`src/rtl/cnn_mem_pkg.sv`:
```
// Shared types, default widths and index helpers for the CNN memory subsystem.
// Imported by the RAM port arbiter and its round-robin picker.
package cnn_mem_pkg;

    localparam int CNN_ADDR_W = 16;
    localparam int CNN_DATA_W = 16;

    typedef enum logic [1:0] {
        IDLE,
        ACCESS,
        RELEASE
    } arb_state_t;

    typedef logic signed [CNN_DATA_W-1:0] word_t;

    // Wraps an index that can overshoot the requester count by less than n.
    function automatic int rr_wrap(input int idx, input int n);
        return (idx >= n) ? idx - n : idx;
    endfunction

endpackage

```
`src/rtl/rr_picker.sv`:
```
// Combinational round-robin picker: first set request at or after ptr_i, with
// wrap-around; any_req_o flags that at least one request is pending.
module rr_picker
    import cnn_mem_pkg::*;
#(
    parameter int N_REQ = 3,
    parameter int PTR_W = 2
) (
    input  logic [N_REQ-1:0] req_i,
    input  logic [PTR_W-1:0] ptr_i,
    output logic [PTR_W-1:0] winner_o,
    output logic             any_req_o
);

    // NOTE: every output of a combinational block gets a default first, so no
    // path through the block leaves it unassigned and no latch is inferred.
    always_comb begin
        winner_o  = '0;
        any_req_o = |req_i;
        // Scan from the farthest offset down so the nearest set bit wins last.
        for (int off = N_REQ - 1; off >= 0; off--) begin
            if (req_i[rr_wrap(int'(ptr_i) + off, N_REQ)]) begin
                winner_o = PTR_W'(rr_wrap(int'(ptr_i) + off, N_REQ));
            end
        end
    end

endmodule

```
`src/rtl/ram_port_arbiter.sv`:
```
// Round-robin arbiter sharing the single CNN RAM port between N_REQ requesters.
// Optional access watchdog with sticky err flag: define RAM_ARB_TIMEOUT_EN.
module ram_port_arbiter
    import cnn_mem_pkg::*;
#(
    parameter int N_REQ       = 3,
    parameter int ADDR_W      = CNN_ADDR_W,
    parameter int DATA_W      = CNN_DATA_W,
    parameter int TIMEOUT_CYC = 64
) (
    input  logic                     clk,
    input  logic                     reset,
    input  logic [N_REQ-1:0]         req,
    input  logic [N_REQ-1:0]         req_we,
    input  logic [N_REQ*ADDR_W-1:0]  req_addr,
    input  logic [N_REQ*DATA_W-1:0]  req_wdata,
    output logic [N_REQ-1:0]         gnt,
    output logic [N_REQ-1:0]         done,
    output logic [DATA_W-1:0]        rdata,
    output logic                     busy,
    output logic                     mem_en,
    output logic                     mem_we,
    output logic [ADDR_W-1:0]        mem_addr,
    output logic [DATA_W-1:0]        mem_wdata,
    input  logic [DATA_W-1:0]        mem_rdata,
    input  logic                     mem_done,
    output logic                     err
);

    localparam int PTR_W = (N_REQ > 1) ? $clog2(N_REQ) : 1;

    arb_state_t        state_q, state_d;
    logic [PTR_W-1:0]  ptr_q, ptr_d;
    logic [PTR_W-1:0]  owner_q, owner_d;
    logic [N_REQ-1:0]  gnt_q, gnt_d;
    logic [N_REQ-1:0]  done_q, done_d;
    logic              mem_en_q, mem_en_d;
    logic              mem_we_q, mem_we_d;
    logic [ADDR_W-1:0] mem_addr_q, mem_addr_d;
    logic [DATA_W-1:0] mem_wdata_q, mem_wdata_d;
    logic [DATA_W-1:0] rdata_q, rdata_d;

    logic [PTR_W-1:0]  pick;
    logic              any_req;
    logic              timeout;

    rr_picker #(
        .N_REQ (N_REQ),
        .PTR_W (PTR_W)
    ) u_picker (
        .req_i     (req),
        .ptr_i     (ptr_q),
        .winner_o  (pick),
        .any_req_o (any_req)
    );

    always_comb begin
        state_d     = state_q;
        ptr_d       = ptr_q;
        owner_d     = owner_q;
        gnt_d       = gnt_q;
        done_d      = '0;
        mem_en_d    = mem_en_q;
        mem_we_d    = mem_we_q;
        mem_addr_d  = mem_addr_q;
        mem_wdata_d = mem_wdata_q;
        rdata_d     = rdata_q;

        unique case (state_q)
            IDLE: begin
                if (any_req) begin
                    owner_d     = pick;
                    gnt_d       = '0;
                    gnt_d[pick] = 1'b1;
                    mem_en_d    = 1'b1;
                    mem_we_d    = req_we[pick];
                    mem_addr_d  = req_addr[int'(pick)*ADDR_W +: ADDR_W];
                    mem_wdata_d = req_wdata[int'(pick)*DATA_W +: DATA_W];
                    state_d     = ACCESS;
                end
            end
            ACCESS: begin
                // Operands stay frozen; only completion or the watchdog ends the access.
                if (mem_done || timeout) begin
                    mem_en_d        = 1'b0;
                    gnt_d           = '0;
                    done_d[owner_q] = 1'b1;
                    if (mem_done && !mem_we_q) begin
                        rdata_d = mem_rdata;
                    end
                    ptr_d   = PTR_W'(rr_wrap(int'(owner_q) + 1, N_REQ));
                    state_d = RELEASE;
                end
            end
            RELEASE: begin
                state_d = IDLE;
            end
            default: begin
                state_d = IDLE;
            end
        endcase
    end

    // NOTE: the reset here is synchronous and active-high, so it sits inside the
    // clocked branch rather than in the sensitivity list.
    always_ff @(posedge clk) begin
        if (reset) begin
            state_q     <= IDLE;
            ptr_q       <= '0;
            owner_q     <= '0;
            gnt_q       <= '0;
            done_q      <= '0;
            mem_en_q    <= 1'b0;
            mem_we_q    <= 1'b0;
            mem_addr_q  <= '0;
            mem_wdata_q <= '0;
            rdata_q     <= '0;
        end else begin
            // NOTE: state is updated with non-blocking assignments so every
            // register samples the pre-edge values computed by the comb block.
            state_q     <= state_d;
            ptr_q       <= ptr_d;
            owner_q     <= owner_d;
            gnt_q       <= gnt_d;
            done_q      <= done_d;
            mem_en_q    <= mem_en_d;
            mem_we_q    <= mem_we_d;
            mem_addr_q  <= mem_addr_d;
            mem_wdata_q <= mem_wdata_d;
            rdata_q     <= rdata_d;
        end
    end

`ifdef RAM_ARB_TIMEOUT_EN
    localparam int TMR_W = (TIMEOUT_CYC > 1) ? $clog2(TIMEOUT_CYC) : 1;

    logic [TMR_W-1:0] tmr_q, tmr_d;
    logic             err_q, err_d;

    // Fires in the TIMEOUT_CYC-th access cycle unless the RAM answers in it.
    assign timeout = (state_q == ACCESS) && !mem_done && (tmr_q == TMR_W'(TIMEOUT_CYC - 1));

    always_comb begin
        tmr_d = '0;
        err_d = err_q | timeout;
        if (state_q == ACCESS && !timeout) begin
            tmr_d = tmr_q + 1'b1;
        end
    end

    always_ff @(posedge clk) begin
        if (reset) begin
            tmr_q <= '0;
            err_q <= 1'b0;
        end else begin
            tmr_q <= tmr_d;
            err_q <= err_d;
        end
    end

    assign err = err_q;
`else
    // Without the watchdog an access waits on mem_done indefinitely.
    localparam int unused_timeout_cyc = TIMEOUT_CYC;

    assign timeout = 1'b0;
    assign err     = 1'b0;
`endif

    assign gnt       = gnt_q;
    assign done      = done_q;
    assign rdata     = rdata_q;
    assign busy      = (state_q != IDLE);
    assign mem_en    = mem_en_q;
    assign mem_we    = mem_we_q;
    assign mem_addr  = mem_addr_q;
    assign mem_wdata = mem_wdata_q;

endmodule

```
`config.mk`:
```
export PLATFORM = asap7
export DESIGN_NAME = ram_port_arbiter
export DESIGN_NICKNAME = d
export VERILOG_FILES = /design/src/rtl/cnn_mem_pkg.sv /design/src/rtl/rr_picker.sv /design/src/rtl/ram_port_arbiter.sv
export SDC_FILE = /design/constraint.sdc
export NUM_CORES = 1
export LEC_CHECK = 0
export BUFFER_PORTS_ARGS = -buffer_cell BUFx4_ASAP7_75t_R
export CORE_AREA = 1 1 8.8 14.8
export CORNER = WC
export CTS_BUF_LIST = BUFx8_ASAP7_75t_R
export DETAILED_ROUTE_END_ITERATION = 10
export DIE_AREA = 0 0 9.8 15.8
export HOLD_SLACK_MARGIN = 3.0
export PLACE_DENSITY = 0.86
export SLEW_MARGIN = 20
export SYNTH_ARGS = -nofsm -noshare
export SYNTH_HDL_FRONTEND = slang
export SYNTH_SLANG_ARGS = --single-unit
```
`constraint.sdc`:
```
# times in ps, capacitances in fF
create_clock -name clk -period 420 [get_ports clk]
set_input_delay 42 -clock clk [delete_from_list [all_inputs] [get_ports clk]]
set_output_delay 42 -clock clk [all_outputs]
set_load 5 [all_outputs]
```
`asap7_excerpts/config.mk`:
```
# Some lines of asap7/config.mk
# The design's config.mk overrides what is set with ?=.
export DONT_USE_CELLS          = *x1p*_ASAP7* *xp*_ASAP7*
export DONT_USE_CELLS          += SDF* ICG*
export IO_PLACER_H             ?= M4
export IO_PLACER_V             ?= M5
export MIN_ROUTING_LAYER       ?= M2
export MIN_CLK_ROUTING_LAYER   ?= M4
export MAX_ROUTING_LAYER       ?= M7
```
`asap7_excerpts/tech.lef`:
```
# Some lines of asap7/lef/asap7_tech_1x_201209.lef
LAYER M2
  TYPE ROUTING ;
  DIRECTION HORIZONTAL ;
  WIDTH 0.018 ;
  PITCH 0.045 0.036 ;
END M2
LAYER M3
  TYPE ROUTING ;
  DIRECTION VERTICAL ;
  PITCH 0.036 ;
  WIDTH 0.018 ;
END M3
LAYER M4
  TYPE ROUTING ;
  DIRECTION HORIZONTAL ;
  PITCH 0.048 ;
  WIDTH 0.024 ;
END M4
LAYER M5
  TYPE ROUTING ;
  DIRECTION VERTICAL ;
  PITCH 0.048 ;
  WIDTH 0.024 ;
END M5
LAYER M6
  TYPE ROUTING ;
  DIRECTION HORIZONTAL ;
  PITCH 0.064 ;
  WIDTH 0.032 ;
END M6
LAYER M7
  TYPE ROUTING ;
  DIRECTION VERTICAL ;
  PITCH 0.064 ;
  WIDTH 0.032 ;
  TYPE ROUTING ;
  DIRECTION VERTICAL ;
END M7
# Some lines of asap7/lef/asap7sc7p5t_28_R_1x_220121a.lef
SITE asap7sc7p5t
  CLASS CORE ;
  SIZE 0.054 BY 0.270 ;
END asap7sc7p5t
```
`asap7_excerpts/setRC.tcl`:
```
# Some lines of asap7/setRC.tcl
# Resistance in kohm and capacitance in fF, per um of wire. Final timing uses extracted values instead.
set_layer_rc -layer M2 -resistance 4.62311E-02 -capacitance 1.84542E-01
set_layer_rc -layer M3 -resistance 3.63251E-02 -capacitance 1.53955E-01
set_layer_rc -layer M4 -resistance 2.03083E-02 -capacitance 1.89434E-01
set_layer_rc -layer M5 -resistance 1.93005E-02 -capacitance 1.71593E-01
set_layer_rc -layer M6 -resistance 1.18619E-02 -capacitance 1.76146E-01
set_layer_rc -layer M7 -resistance 1.25311E-02 -capacitance 1.47030E-01
set_wire_rc -signal -resistance 3.23151E-02 -capacitance 1.73323E-01
set_wire_rc -clock -resistance 5.13971E-02 -capacitance 1.44549E-01
```
`asap7_excerpts/cells.lib`:
```
/* An excerpt, not the whole library; the values are those that the flow read. It holds, for a
   selection of cell families, the type with the most instances after synthesis of run 1. Some cells
   of the worst setup path after synthesis of run 1 are included. Some of that path's arcs have
   their delay table, with only the index points near the path's slews and loads. Of an arc's
   conditions, only those that set its delay on the path are kept. The other tables are samples, cut
   to their first index points. Units and nominal conditions, the same in each file, are given once.
   Everything else is left out. */
/* asap7/lib/NLDM/asap7sc7p5t_AO_RVT_SS_nldm_211120.lib.gz */
library (asap7sc7p5t_AO_RVT_SS_nldm_211120) {
  delay_model : table_lookup;
  capacitive_load_unit (1,ff);
  leakage_power_unit : "1pW";
  time_unit : "1ps";
  voltage_unit : "1V";
  nom_temperature : 100;
  nom_voltage : 0.63;
  operating_conditions (PVT_0P63V_100C) {
    process : 1;
    temperature : 100;
    voltage : 0.63;
  }
  lu_table_template (delay_template_7x7_x1) {
    variable_1 : input_net_transition;
    variable_2 : total_output_net_capacitance;
  }
  cell (AO221x2_ASAP7_75t_R) {
    area : 0.16038;
    pin (Y) {
      direction : output;
      function : "(A1 * A2) + (B1 * B2) + (C)";
      max_capacitance : 92.16;
      timing () {
        related_pin : "C";
        timing_sense : positive_unate;
        timing_type : combinational;
        when : "(A1 * !A2 * !B1 * !B2)";
        cell_rise (delay_template_7x7_x1) {
          index_1 ("10, 20");
          index_2 ("1.44, 2.88");
          values ( \
            "31.0497, 36.5629", \
            "34.5342, 40.0938" \
          );
        }
      }
    }
    pin (A1) {
      direction : input;
      capacitance : 0.436488;
    }
    pin (A2) {
      direction : input;
      capacitance : 0.404571;
    }
    pin (B1) {
      direction : input;
      capacitance : 0.483565;
    }
    pin (B2) {
      direction : input;
      capacitance : 0.450588;
    }
    pin (C) {
      direction : input;
      capacitance : 0.447812;
    }
  }
}
/* asap7/lib/NLDM/asap7sc7p5t_INVBUF_RVT_SS_nldm_220122.lib.gz */
library (asap7sc7p5t_INVBUF_RVT_SS_nldm_211120) {
  lu_table_template (delay_template_7x7_x1) {
    variable_1 : input_net_transition;
    variable_2 : total_output_net_capacitance;
  }
  power_lut_template (power_template_7x7_x1) {
    variable_1 : input_transition_time;
    variable_2 : total_output_net_capacitance;
  }
  cell (BUFx2_ASAP7_75t_R) {
    area : 0.0729;
    leakage_power () {
      value : 1885.9;
    }
    pin (Y) {
      direction : output;
      function : "A";
      max_capacitance : 92.16;
      internal_power () {
        related_pin : "A";
        rise_power (power_template_7x7_x1) {
          index_1 ("5, 10");
          index_2 ("1.44, 2.88");
          values ( \
            "0.136934, 0.143171", \
            "0.135041, 0.141069" \
          );
        }
      }
    }
    pin (A) {
      direction : input;
      capacitance : 0.5065;
    }
  }
  cell (BUFx3_ASAP7_75t_R) {
    area : 0.08748;
    pin (Y) {
      direction : output;
      function : "A";
      max_capacitance : 92.16;
      timing () {
        related_pin : "A";
        timing_sense : positive_unate;
        timing_type : combinational;
        cell_rise (delay_template_7x7_x1) {
          index_1 ("20, 40, 80");
          index_2 ("1.44, 2.88, 5.76, 11.52");
          values ( \
            "27.1431, 30.8771, 37.5719, 50.2205", \
            "33.8486, 37.6256, 44.2903, 56.9299", \
            "43.5504, 47.4832, 54.324, 67.0602" \
          );
        }
      }
    }
    pin (A) {
      direction : input;
      capacitance : 0.587707;
    }
  }
  cell (INVx1_ASAP7_75t_R) {
    area : 0.04374;
    leakage_power () {
      value : 707.158;
    }
    pin (Y) {
      direction : output;
      function : "!A";
      max_capacitance : 46.08;
      timing () {
        related_pin : "A";
        timing_sense : negative_unate;
        timing_type : combinational;
        cell_rise (delay_template_7x7_x1) {
          index_1 ("40, 80");
          index_2 ("1.44, 2.88");
          values ( \
            "26.8262, 36.9058", \
            "36.0015, 49.924" \
          );
        }
      }
    }
    pin (A) {
      direction : input;
      capacitance : 0.578766;
    }
  }
}
/* asap7/lib/NLDM/asap7sc7p5t_OA_RVT_SS_nldm_211120.lib.gz */
library (asap7sc7p5t_OA_RVT_SS_nldm_211120) {
  lu_table_template (delay_template_7x7_x1) {
    variable_1 : input_net_transition;
    variable_2 : total_output_net_capacitance;
  }
  cell (OA21x2_ASAP7_75t_R) {
    area : 0.10206;
    pin (Y) {
      direction : output;
      function : "(A1 * B) + (A2 * B)";
      max_capacitance : 92.16;
      timing () {
        related_pin : "A1";
        timing_sense : positive_unate;
        timing_type : combinational;
        cell_rise (delay_template_7x7_x1) {
          index_1 ("10, 20, 40");
          index_2 ("1.44, 2.88, 5.76");
          values ( \
            "31.7284, 37.5386, 47.669", \
            "35.1807, 40.9632, 51.1013", \
            "41.7221, 47.4843, 57.5448" \
          );
        }
      }
    }
    pin (A1) {
      direction : input;
      capacitance : 0.513005;
    }
    pin (A2) {
      direction : input;
      capacitance : 0.542924;
    }
    pin (B) {
      direction : input;
      capacitance : 0.531608;
    }
  }
}
/* asap7/lib/NLDM/asap7sc7p5t_SEQ_RVT_SS_nldm_220123.lib */
library (asap7sc7p5t_SEQ_RVT_SS_nldm_220123) {
  lu_table_template (delay_template_7x7) {
    variable_1 : input_net_transition;
    variable_2 : total_output_net_capacitance;
  }
  power_lut_template (passive_power_template_7x1) {
    variable_1 : input_transition_time;
  }
  cell (DFFHQNx1_ASAP7_75t_R) {
    area : 0.2916;
    leakage_power () {
      value : 3148.24;
    }
    pin (QN) {
      direction : output;
      function : "IQN";
      max_capacitance : 46.08;
      timing () {
        related_pin : "CLK";
        timing_sense : non_unate;
        timing_type : rising_edge;
        cell_fall (delay_template_7x7) {
          index_1 ("5, 10");
          index_2 ("1.44, 2.88");
          values ( \
            "77.2515, 90.3294", \
            "79.0601, 92.1511" \
          );
        }
      }
    }
    pin (CLK) {
      direction : input;
      capacitance : 0.446638;
      internal_power () {
        when : "(!D * !QN)";
        fall_power (passive_power_template_7x1) {
          index_1 ("5, 10");
          values ( \
            "0.451302, 0.449199" \
          );
        }
      }
    }
    pin (D) {
      direction : input;
      capacitance : 0.524726;
    }
    ff (IQN,IQNN) {
      clocked_on : "CLK";
      next_state : "!D";
    }
  }
}
/* asap7/lib/NLDM/asap7sc7p5t_SIMPLE_RVT_SS_nldm_211120.lib.gz */
library (asap7sc7p5t_SIMPLE_RVT_SS_nldm_211120) {
  lu_table_template (delay_template_7x7_x1) {
    variable_1 : input_net_transition;
    variable_2 : total_output_net_capacitance;
  }
  cell (AND2x2_ASAP7_75t_R) {
    area : 0.08748;
    leakage_power () {
      value : 2258.46;
    }
    pin (Y) {
      direction : output;
      function : "(A * B)";
      max_capacitance : 92.16;
    }
    pin (A) {
      direction : input;
      capacitance : 0.447496;
    }
    pin (B) {
      direction : input;
      capacitance : 0.490388;
    }
  }
  cell (AND3x1_ASAP7_75t_R) {
    area : 0.08748;
    pin (Y) {
      direction : output;
      function : "(A * B * C)";
      max_capacitance : 46.08;
      timing () {
        related_pin : "A";
        timing_sense : positive_unate;
        timing_type : combinational;
        cell_rise (delay_template_7x7_x1) {
          index_1 ("20, 40, 80");
          index_2 ("0.72, 1.44");
          values ( \
            "36.3848, 42.2546", \
            "42.2451, 48.0964", \
            "51.2541, 57.2655" \
          );
        }
      }
    }
    pin (A) {
      direction : input;
      capacitance : 0.548668;
    }
    pin (B) {
      direction : input;
      capacitance : 0.511133;
    }
    pin (C) {
      direction : input;
      capacitance : 0.510343;
    }
  }
  cell (NOR2x1_ASAP7_75t_R) {
    area : 0.08748;
    leakage_power () {
      value : 1352.53;
    }
    pin (Y) {
      direction : output;
      function : "(!A * !B)";
      max_capacitance : 46.08;
    }
    pin (A) {
      direction : input;
      capacitance : 0.940205;
    }
    pin (B) {
      direction : input;
      capacitance : 0.955654;
    }
  }
}
```
; ---- The excerpt's cells in the synthesized netlist of run 1
[synth_cells_by_type]
columns = cell_type, count, area_um2
row1 = INVx1, 63, 2.756
row2 = DFFHQNx1, 62, 18.079
row3 = BUFx2, 45, 3.280
row4 = AND2x2, 36, 3.149
row5 = NOR2x1, 35, 3.062
row6 = AO221x2, 10, 1.604
row7 = BUFx3, 7, 0.612
row8 = AND3x1, 6, 0.525
row9 = OA21x2, 3, 0.306
row10 = types not in the excerpt (20), 160, 18.254
row11 = total, 427, 51.628

; ---- Worst setup path after synthesis of run 1, arc by arc
; No wires, ideal clock.
[synth_launch]
kind = reg-to-reg
launch_clock_arrival_ps = 0.0
[synth_path_arcs]
columns = cell_type, pins, edge_in_out, in_slew_ps, output_load_fF, cell_delay_ps
row1 = DFFHQNx1, CLK to QN, rise to fall, 0.0, 2.86, 88.3
row2 = INVx1, A to Y, fall to rise, 54.7, 1.53, 30.9
row3 = AND3x1, A to Y, rise to rise, 36.8, 0.51, 39.6
row4 = OA21x2, A1 to Y, rise to rise, 18.3, 1.12, 33.3
row5 = BUFx6f, A to Y, rise to rise, 17.1, 6.06, 29.2
row6 = BUFx3, A to Y, rise to rise, 20.6, 5.51, 37.2
row7 = AND4x1, C to Y, rise to rise, 32.3, 0.44, 45.8
row8 = AO221x2, C to Y, rise to rise, 19.5, 0.52, 30.8
[synth_capture]
t_arrival_ps = 335.1
required_time_ps = 390.5
path_slack_ps = 55.4

==> metrics.log, run 1 <==
INFO  metric timing.final.crit_share = 96.72%
INFO  metric finalMaxSlewViolations = 0
INFO  metric post_synth_num_cell_types = 29
INFO  metric cts_post_setup_buffers_inserted = 0
INFO  metric unrepaired_setup_endpoints_after_global_routing = no
INFO  metric place.detailed.hpwl = 1083 um
INFO  metric std_cell_rows = 50
INFO  metric mostFrequentLayoutCells = BUFx4_ASAP7_75t_R (177), INVx1_ASAP7_75t_R (63), DFFHQNx1_ASAP7_75t_R (62)
INFO  metric total_non_filler_cell_area_in_the_finished_layout = 71.27 um^2
INFO  metric critPathKind = register to register
INFO  metric grt.total_usage = 11.08%
INFO  metric floorplan.die.width = 9.800 um
INFO  metric cts_tree = done
INFO  metric grt-ovfl-total = 0
INFO  metric ioPinCount = 179
INFO  metric remaining_drc_errors = 0
INFO  metric p_per_area = 6069 nW/um^2
INFO  metric cts_sinks = 62
INFO  metric clock_tree.htree_level_count = 3
INFO  metric hold_path.startpoint = mem_rdata[2]
INFO  metric area_growth_syn_to_layout = 38.04%
INFO  metric post_dp_cell_area = 68.95 um^2
INFO  metric finish.net_count = 695
INFO  metric finalHoldViolCount = 0
INFO  metric data_arrival_time_of_the_critical_path = 459 ps
INFO  metric antennaDiodeCount = 0
INFO  metric clock_insertion_delay_at_the_later_pin_of_the_skew_report = 74 ps
INFO  metric cts-root-buf = BUFx8_ASAP7_75t_R
INFO  metric ys_seq_elements = 62
INFO  metric synth.area.top_cells = DFFHQNx1_ASAP7_75t_R (35%), AO32x1_ASAP7_75t_R (7.5%), AO221x1_ASAP7_75t_R (6.8%)
INFO  metric asyncSetResetFlopFracSynth = 0%
INFO  metric avgRoutedWirePerCell = 2.187 um
INFO  metric cts_buffer_count = 9
INFO  metric status = completed
INFO  metric drv.max_cap_violation_count = 0
INFO  metric hold_slack = 29.27 ps
INFO  metric post_synth_inst_count = 427
INFO  metric drt-vias-per-instance = 7.140
INFO  metric finalSetupViolCount = 0
INFO  metric globalplace.congestion = 0.5629
INFO  metric initial_core_util = 49.52%
INFO  metric detailedRoute.firstPassIterationCount = 5
INFO  metric grt_first_pass_wirelength = 2175 um
INFO  metric p_leak = 0.9583 uW
INFO  metric layout.cells.most_common = BUFx4_ASAP7_75t_R
INFO  metric worst_ir_drop_vdd = 1684 uV
INFO  metric nature_of_the_critical_path_startpoint = register
INFO  metric crit_chain = AND3x2, NAND2x2, NOR2x1, AO221x1
INFO  metric grt_max_degree = 40
INFO  metric synth_area_leader_cell = DFFHQNx1_ASAP7_75t_R
INFO  metric fin_worst_skew = 3.457 ps
INFO  metric synth_warnings = 1
INFO  metric synth_top_flop_cell = DFFHQNx1_ASAP7_75t_R
INFO  metric drive_gt1_share = 48.88%
INFO  metric coreArea = 104.2 um^2
INFO  metric finalCriticalPeriod = 406.2 ps
INFO  metric portBuffers = 177
INFO  metric synth_area = 51.63 um^2
INFO  metric critical_path.endpoint_type = register
INFO  metric net_count_after_synthesis = 548
INFO  metric vias = 4848
INFO  metric ant_nets = 0
INFO  metric crit_path_top_delay_cell = DFFHQNx1_ASAP7_75t_R
INFO  metric cts.reportedPaths.clkPinSlew = 22 ps
INFO  metric setup.worst_path.start = state_q[1]
INFO  metric cts.path.max_buffers = 2
INFO  metric vertical_die_dimension = 15.80 um
INFO  metric routed_wl = 1485 um
INFO  metric max_stage_delay = 104 ps
INFO  metric path_max_fanout = 16
INFO  metric drt_iter0_drc = 164
INFO  metric maxClockFrequency = 2.462 GHz
INFO  metric total_die_area = 154.8 um^2
INFO  metric postSynthAreaPerCell = 0.1209 um^2
INFO  metric worstPathRequired = 473 ps
INFO  metric maxSlewHeadroom = 26.23%
INFO  metric timing.rr.start = state_q[1]
INFO  metric synthDominantCellAreaShare = 35.02%
INFO  metric first_global_vias = 4656
INFO  metric holdBufCountCts = 0
INFO  metric hp-class = input pin to register
INFO  metric worst_pin_slew = 236.1 ps
INFO  metric synth-seq-area-share = 35.02%
-- synth_stat cells (2+ instances only) --
cell type              n
AND2x2_ASAP7_75t_R    36
AND3x1_ASAP7_75t_R     6
AND4x1_ASAP7_75t_R    33
AO21x1_ASAP7_75t_R    19
AO221x1_ASAP7_75t_R   24
AO221x2_ASAP7_75t_R   10
AO32x1_ASAP7_75t_R    33
AOI21x1_ASAP7_75t_R    4
BUFx2_ASAP7_75t_R     45
BUFx3_ASAP7_75t_R      7
BUFx6f_ASAP7_75t_R     8
DFFHQNx1_ASAP7_75t_R  62
INVx1_ASAP7_75t_R     63
NAND2x1_ASAP7_75t_R    7
NOR2x1_ASAP7_75t_R    35
OA211x2_ASAP7_75t_R   17
OA21x2_ASAP7_75t_R     3
OAI21x1_ASAP7_75t_R    2
OR3x1_ASAP7_75t_R      3
-- final timing paths --
kind                      end  slack [ps]  depth (start not counted)
hold reg to reg        gnt[0]          96                          2
hold / removal       rdata[2]          29                          2
setup reg to reg  mem_addr[6]          14                          4
setup / recovery  mem_addr[6]          14                          4
-- worst max-delay path, delay by kind of cell (launching register included) --
family | cells | cell delay, ps
AND/OR/NAND/NOR | 3 | 200
flip-flops | 1 | 104
AO/OA/AOI/OAI | 1 | 78
-- where the power goes --
group,leakage [uW],internal (uW),switching (uW)
Combinational,0.753,73.5,72.8
Clock,0.0368,61.6,54.5
Sequential,0.168,160,9.21
Total,0.958,295,137
-- state kept, by name, summed over array words and instances (netlist names) --
name       cells
mem_wdata     16
done           3
mem_we         1
rdata         16
gnt            3
ptr_q          2
mem_addr      16
mem_en         1
state_q        2
owner_q        2
-- repair_timing --
action,CTS,global route
endpoints found under the setup margin,0,33
gates resized for setup,0,1
hold endpoints to repair,0,0
-- stage by stage --
step | setup TNS (ps) | utilization, % | worst slack (ps) | power (uW) | std cells
final | 0 | 68.36 | 13.79 | 432.5 | 679
after global routing | 0 | 68.36 | 0.9199 | 442.6 | 679
after floorplan | 0 | - | 55.44 | 271.7 | 427
after global placement | 0 | 66.14 | 2.967 | 317.5 | 661
after detailed placement | -19.66 | 66.14 | -3.286 | 319.0 | 661
after CTS | 0 | 68.13 | 2.121 | 431.2 | 677
-- layout make-up --
cell class                      instances  area (um^2)
Fill cell                             528        32.98
Multi-Input combinational cell        242        25.88
Timing Repair Buffer                  194        19.45
Sequential cell                        62        18.08
Tap cell                              100        2.916
Inverter                               64        2.829
Clock buffer                            9        1.575
Clock inverter                          7       0.4957
Tie cell                                1      0.04374
-- logic make-up (layout without fill, tap and decap cells) --
logic type | Yosys count | count (layout) | share of synthesized area [%]
other | 1 | 1 | 0.08472
AOI/OAI and AO/OA | 113 | 114 | 26.63
and+or+nand+nor | 126 | 127 | 22.71
xor gates and xnor gates | 1 | 1 | 0.3106
DFF | 62 | 62 | 35.02
buffers and inverters | 124 | 274 | 15.25
-- metal layers --
metal	routed length (um)	up-vias	GRT usage, %
M7	0	-	0
M6	0	0	0
M5	128	0	6.611
M4	173	126	3.266
M3	729	475	23.33
M2	453	2446	20.88
M1	-	1801	-
(Power assumes the default switching activity.)
==> run 2, diff against run 1 <==
==> config.mk (replaced) <==
export PLATFORM = asap7
export DESIGN_NAME = ram_port_arbiter
export DESIGN_NICKNAME = d
export VERILOG_FILES = /design/src/rtl/cnn_mem_pkg.sv /design/src/rtl/rr_picker.sv /design/src/rtl/ram_port_arbiter.sv
export SDC_FILE = /design/constraint.sdc
export NUM_CORES = 1
export LEC_CHECK = 0
export CELL_PAD_IN_SITES_DETAIL_PLACEMENT = 0
export CELL_PAD_IN_SITES_GLOBAL_PLACEMENT = 2
export CORE_AREA = 1 1 10 16.8
export CORNER = WC
export CTS_BUF_LIST = BUFx8_ASAP7_75t_R
export DETAILED_ROUTE_END_ITERATION = 10
export DIE_AREA = 0 0 11 17.8
export DONT_BUFFER_PORTS = 1
export HOLD_SLACK_MARGIN = 3.0
export PLACE_DENSITY = 0.85
export SYNTH_ARGS = -nofsm -noshare
export SYNTH_HDL_FRONTEND = slang
export SYNTH_SLANG_ARGS = --single-unit
==> metrics.log, run 2 (synthesis results as in run 1) <==
INFO  metric status = completed
INFO  metric pwr-share-clk = 31.7%
INFO  metric worst_pin_slew = 169.4 ps
INFO  metric antennaDiodeCount = 0
INFO  metric mostFrequentLayoutCells = INVx1_ASAP7_75t_R (63), DFFHQNx1_ASAP7_75t_R (62), BUFx2_ASAP7_75t_R (59)
INFO  metric ioPinCount = 179
INFO  metric cts_buffer_count = 9
INFO  metric p_leak = 0.6363 uW
INFO  metric coreArea = 140.4 um^2
INFO  metric maxClockFrequency = 2.541 GHz
INFO  metric clock_insertion_delay_at_the_later_pin_of_the_skew_report = 75 ps
INFO  metric finalHoldViolCount = 0
INFO  metric unrepaired_setup_endpoints_after_global_routing = no
INFO  metric p_switching = 129.3 uW
INFO  metric grt.total_usage = 8.332%
INFO  metric p_per_area = 7016 nW/um^2
INFO  metric cts_sinks = 62
INFO  metric area_growth_syn_to_layout = 11.32%
INFO  metric floorplan.die.width = 11 um
INFO  metric grt_max_degree = 40
INFO  metric initial_core_util = 36.78%
INFO  metric hp-class = input pin to register
INFO  metric critical_path.endpoint_type = register
INFO  metric data_arrival_time_of_the_critical_path = 447 ps
INFO  metric fin_worst_skew = 4.219 ps
INFO  metric maxSlewHeadroom = 47.07%
INFO  metric detailedRoute.firstPassIterationCount = 4
INFO  metric remaining_drc_errors = 0
INFO  metric p_sw_share = 32.06%
INFO  metric critPathKind = register to register
INFO  metric drive_gt1_share = 34.30%
INFO  metric std_cell_rows = 58
INFO  metric globalRoutem4Util = 3.453%
INFO  metric clock_tree.htree_level_count = 3
INFO  metric worst_ir_drop_vdd = 1894 uV
INFO  metric first_global_vias = 4078
INFO  metric crit_chain = AND3x2, NAND2x2, NOR2x2, AO221x2
INFO  metric finalCriticalPeriod = 393.5 ps
INFO  metric crit_family = simple AND/OR/NAND/NOR gates
INFO  metric vias = 4170
INFO  metric final.fill_count = 721
INFO  metric seq_power_share = 42.0%
INFO  metric grt-busiest-layer = M3
INFO  metric layout.cells.most_common = INVx1_ASAP7_75t_R
INFO  metric drv.max_cap_violation_count = 0
INFO  metric total_non_filler_cell_area_in_the_finished_layout = 57.47 um^2
INFO  metric timing.critical_path.buf_inv = 0
INFO  metric max_stage_delay = 104 ps
INFO  metric total_die_area = 195.8 um^2
INFO  metric worstPathRequired = 473 ps
INFO  metric ant_nets = 0
INFO  metric avgRoutedWirePerCell = 2.462 um
INFO  metric finalSetupTns = 0 ps
INFO  metric post_dp_cell_area = 51.39 um^2
INFO  metric cts-root-buf = BUFx8_ASAP7_75t_R
INFO  metric drt-vias-per-instance = 7.381
INFO  metric cts.path.max_buffers = 2
INFO  metric m2_track_utilization_from_global_routing = 14.87%
INFO  metric cts.reportedPaths.clkPinSlew = 22 ps
INFO  metric finish.net_count = 565
INFO  metric grt-ovfl-total = 0
INFO  metric combinational_share_of_power = 26.3%
INFO  metric internal_power = 273.3 uW
INFO  metric globalplace.congestion = 0.5440
INFO  metric timing.final.crit_share = 93.70%
INFO  metric path_max_fanout = 33
INFO  metric crit_path_top_delay_cell = DFFHQNx1_ASAP7_75t_R
INFO  metric place.detailed.hpwl = 1002 um
INFO  metric groute.layer.m3.usage = 17.19%
INFO  metric vertical_die_dimension = 17.80 um
INFO  metric portBuffers = 0
INFO  metric nature_of_the_critical_path_startpoint = register
INFO  metric routed_wl = 1391 um
INFO  metric grt_first_pass_wirelength = 2037 um
INFO  metric cts_tree = done
INFO  metric finalMaxSlewViolations = 0
INFO  metric drt_iter0_drc = 187
INFO  metric finalSetupViolCount = 0
run 2: power groups by stage:
stage	registers, uW	clock network (uW)	logic (uW)
floorplan	172	0	99.4
detailed placement	174	0	97.2
finish	169	128	106
global route	170	136	110
global placement	173	0	96.6
CTS	169	131	106
run 2: timing repair:
action,CTS,global route
endpoints found under the hold margin,55,0
setup buffers,0,0
hold buffers,50,0
run 2: per-layer routing:
metal	share of wire (%)	wire (um)
M7	0	0
M6	0	0
M5	9.8	137
M4	11	147
M3	48	667
M2	31	438
run 2: stage by stage:
step                util [%]  setup slack (ps)  hold slack, ps  total power (uW)  cells
finish                 40.94             26.48           8.491             403.3    565
global route           40.94             14.00           7.298             416.0    565
CTS                    40.94             31.21           7.241             406.1    565
detailed placement     36.61             29.69           40.35             270.8    499
global placement       36.61             37.71           40.14             270.0    499
floorplan                  -             55.44           76.21             271.7    427
run 2: area by class of cell:
type	count	area (um^2)	area share (%)
tie	1	0.04374	0.07610
clock inverter	5	0.4082	0.7103
inverter	64	2.829	4.921
clock buffer	11	1.925	3.349
sequential	62	18.08	31.46
timing repair buffer	66	5.176	9.006
multi-input combinational	240	25.63	44.60
tap	116	3.383	5.885
run 2: worst paths after layout:
check | start | end | slack, ps | cells past startpoint
hold / removal | mem_done | state_q[0] | 8 | 3
hold reg to reg | gnt[1] | gnt[1] | 98 | 2
setup reg to reg | state_q[1] | mem_addr[1] | 26 | 4
setup / recovery | state_q[1] | mem_addr[1] | 26 | 4
run 2: worst reg2reg max path, stage delays in order, from the launching register on:
cell                  delay [ps]
DFFHQNx1_ASAP7_75t_R         104
AND3x2_ASAP7_75t_R            65
NAND2x2_ASAP7_75t_R           22
NOR2x2_ASAP7_75t_R            83
AO221x2_ASAP7_75t_R           98
==> run 3, diff against run 2 <==
--- a/config.mk
+++ b/config.mk
@@ -6,15 +6,15 @@
 export NUM_CORES = 1
 export LEC_CHECK = 0
 export CELL_PAD_IN_SITES_DETAIL_PLACEMENT = 0
-export CELL_PAD_IN_SITES_GLOBAL_PLACEMENT = 2
-export CORE_AREA = 1 1 10 16.8
+export CELL_PAD_IN_SITES_GLOBAL_PLACEMENT = 1
+export CORE_AREA = 1 1 9 15.1
 export CORNER = WC
 export CTS_BUF_LIST = BUFx8_ASAP7_75t_R
 export DETAILED_ROUTE_END_ITERATION = 10
-export DIE_AREA = 0 0 11 17.8
+export DIE_AREA = 0 0 10 16.1
 export DONT_BUFFER_PORTS = 1
 export HOLD_SLACK_MARGIN = 3.0
-export PLACE_DENSITY = 0.85
+export PLACE_DENSITY = 0.86
 export SYNTH_ARGS = -nofsm -noshare
 export SYNTH_HDL_FRONTEND = slang
 export SYNTH_SLANG_ARGS = --single-unit
==> constraint.sdc (replaced) <==
# times in ps, capacitances in fF
create_clock -name clk -period 420 [get_ports clk]
set_input_delay 42 -clock clk [delete_from_list [all_inputs] [get_ports clk]]
set_output_delay 42 -clock clk [all_outputs]
set_load 2 [all_outputs]
==> metrics.log, run 3 (synthesis results as in run 1) <==
INFO  metric finalMaxSlewViolations = 0
INFO  metric place.detailed.hpwl = 962.1 um
INFO  metric max_stage_delay = 107 ps
INFO  metric cts_tree = done
INFO  metric std_cell_rows = 51
INFO  metric finalSetupViolCount = 0
INFO  metric maxSlewHeadroom = 48.96%
INFO  metric post-place-ws = 3.274 ps
INFO  metric remaining_drc_errors = 0
INFO  metric initial_core_util = 47.23%
INFO  metric grt_first_pass_wirelength = 2029 um
INFO  metric area_growth_syn_to_layout = 10.08%
INFO  metric antennaDiodeCount = 0
INFO  metric crit_chain = INVx1, OAI22x1, OA21x2, NOR2x2, AO221x2
INFO  metric timing.critical_path.buf_inv = 1
INFO  metric finalCriticalPeriod = 414.2 ps
INFO  metric ant_nets = 0
INFO  metric maxClockFrequency = 2.414 GHz
INFO  metric nature_of_the_critical_path_startpoint = register
INFO  metric finalSetupTns = 0 ps
INFO  metric status = completed
INFO  metric grt_max_degree = 40
INFO  metric finish.net_count = 563
INFO  metric worstPathRequired = 473 ps
INFO  metric timing.final.crit_share = 98.63%
INFO  metric coreArea = 109.3 um^2
INFO  metric grt-ovfl-total = 0
INFO  metric worst_hold_path.num_cells = 2
INFO  metric drt-vias-per-instance = 7.681
INFO  metric final.setup.worst_slack = 5.751 ps
INFO  metric path_max_fanout = 33
INFO  metric p_leak = 0.6311 uW
INFO  metric fin_worst_skew = 4.118 ps
INFO  metric ioPinCount = 179
INFO  metric drt_iter0_drc = 141
INFO  metric avgRoutedWirePerCell = 2.524 um
INFO  metric worst_pin_slew = 163.3 ps
INFO  metric critPathKind = register to register
INFO  metric cts_post_setup_buffers_inserted = 0
INFO  metric floorplan.die.width = 10 um
INFO  metric cts_buffer_count = 9
INFO  metric unrepaired_setup_endpoints_after_global_routing = yes
INFO  metric detailedRoute.firstPassIterationCount = 4
INFO  metric data_arrival_time_of_the_critical_path = 467 ps
INFO  metric mostFrequentLayoutCells = INVx1_ASAP7_75t_R (62), DFFHQNx1_ASAP7_75t_R (62), BUFx2_ASAP7_75t_R (55)
INFO  metric vias = 4209
INFO  metric portBuffers = 0
INFO  metric hold_path.startpoint = req_addr[11]
INFO  metric grt.total_usage = 9.961%
INFO  metric final_util = 51.99%
INFO  metric routed_wl = 1383 um
INFO  metric drv.max_cap_violation_count = 0
INFO  metric wire_length_on_m2 = 412 um
INFO  metric cts-root-buf = BUFx8_ASAP7_75t_R
INFO  metric worst_ir_drop_vdd = 1621 uV
INFO  metric drive_gt1_share = 34.08%
INFO  metric crit_family = compound AO/OA/AOI/OAI gates
INFO  metric total_die_area = 161.0 um^2
INFO  metric first_global_vias = 4161
INFO  metric critical_path.endpoint_type = register
INFO  metric cts_sinks = 62
INFO  metric m4WireLength = 185 um
INFO  metric holdPathEnd = mem_addr[11]
INFO  metric timing.reg2reg.worst_path_depth = 5
INFO  metric wl_m3 = 638 um
INFO  metric p_total = 381.9 uW
INFO  metric crit_path_top_delay_cell = DFFHQNx1_ASAP7_75t_R
INFO  metric p_per_area = 6720 nW/um^2
INFO  metric finalHoldViolCount = 0
INFO  metric regToRegEndpoint = mem_wdata[8]
INFO  metric globalplace.congestion = 0.5533
INFO  metric cts.reportedPaths.clkPinSlew = 23 ps
INFO  metric clock_insertion_delay_at_the_later_pin_of_the_skew_report = 75 ps
INFO  metric ff2ff_setup_slack = 6 ps
INFO  metric hp-class = input pin to register
INFO  metric vertical_die_dimension = 16.10 um
INFO  metric cts.path.max_buffers = 2
INFO  metric timing.rr.start = ptr_q[0]
INFO  metric clock_tree.htree_level_count = 3
run 3: cell types whose count changed in the layout (fill, tap and decap cells not counted), sizes merged:
cell / delta
AO221: +1
BUF: -4
run 3: cell type report:
class,count,area [um^2]
Sequential cell,62,18.08
Tap cell,102,2.974
Inverter,64,2.829
Clock inverter,5,0.4228
Tie cell,1,0.04374
Clock buffer,10,1.750
Timing Repair Buffer,63,4.943
Fill cell,567,52.47
Multi-Input combinational cell,241,25.79
run 3: worst reg2reg max path: cells and delay by family (launching register included):
family | cells | stage delay [ps]
buf+inv | 1 | 38
flops | 1 | 107
compound gates | 3 | 169
simple gates | 1 | 80
run 3: where the power goes:
| part | internal [uW] | leakage, uW | switching, uW |
|---|---|---|---|
| sequential | 160 | 0.168 | 9.00 |
| combinational | 39.6 | 0.423 | 49.9 |
| clock | 67.6 | 0.0397 | 55.3 |
| total | 267 | 0.631 | 114 |
run 3: routing by layer:
layer  track usage (%)  share of wire, %  vias to the layer above
M3               19.82                46                      430
M2               18.11                30                     2117
M5               6.840                11                        0
M1                   -                 -                     1535
M7                   0                 0                        -
M6                   0                 0                        0
M4               4.133                13                      127
run 3: worst max path at each step:
stage	start	endpoint	slack [ps]	depth (start not counted)
final	ptr_q[0]	mem_wdata[8]	6	5
after global routing	ptr_q[0]	mem_wdata[8]	-7	5
after CTS	ptr_q[1]	mem_addr[4]	3	5
after detailed placement	ptr_q[1]	mem_wdata[0]	3	5
after global placement	ptr_q[1]	mem_wdata[0]	9	5
after floorplan	ptr_q[0]	mem_wdata[0]	55	7
run 3: repair_timing:
item / in CTS / in global routing
endpoints found under the hold margin: 55 / 1
endpoints found under the setup margin: 0 / 33
hold buffers: 50 / 1
run 3: metrics by stage:
| stage | instance area (um^2) | instances | hold WS [ps] |
|---|---|---|---|
| final | 56.83 | 548 | 11.78 |
| after CTS | 56.60 | 546 | 5.014 |
| after floorplan | 51.63 | 427 | 76.21 |
| after detailed placement | 50.68 | 481 | 40.33 |
| after global placement | 50.68 | 481 | 39.13 |
| after global routing | 56.83 | 548 | 8.190 |
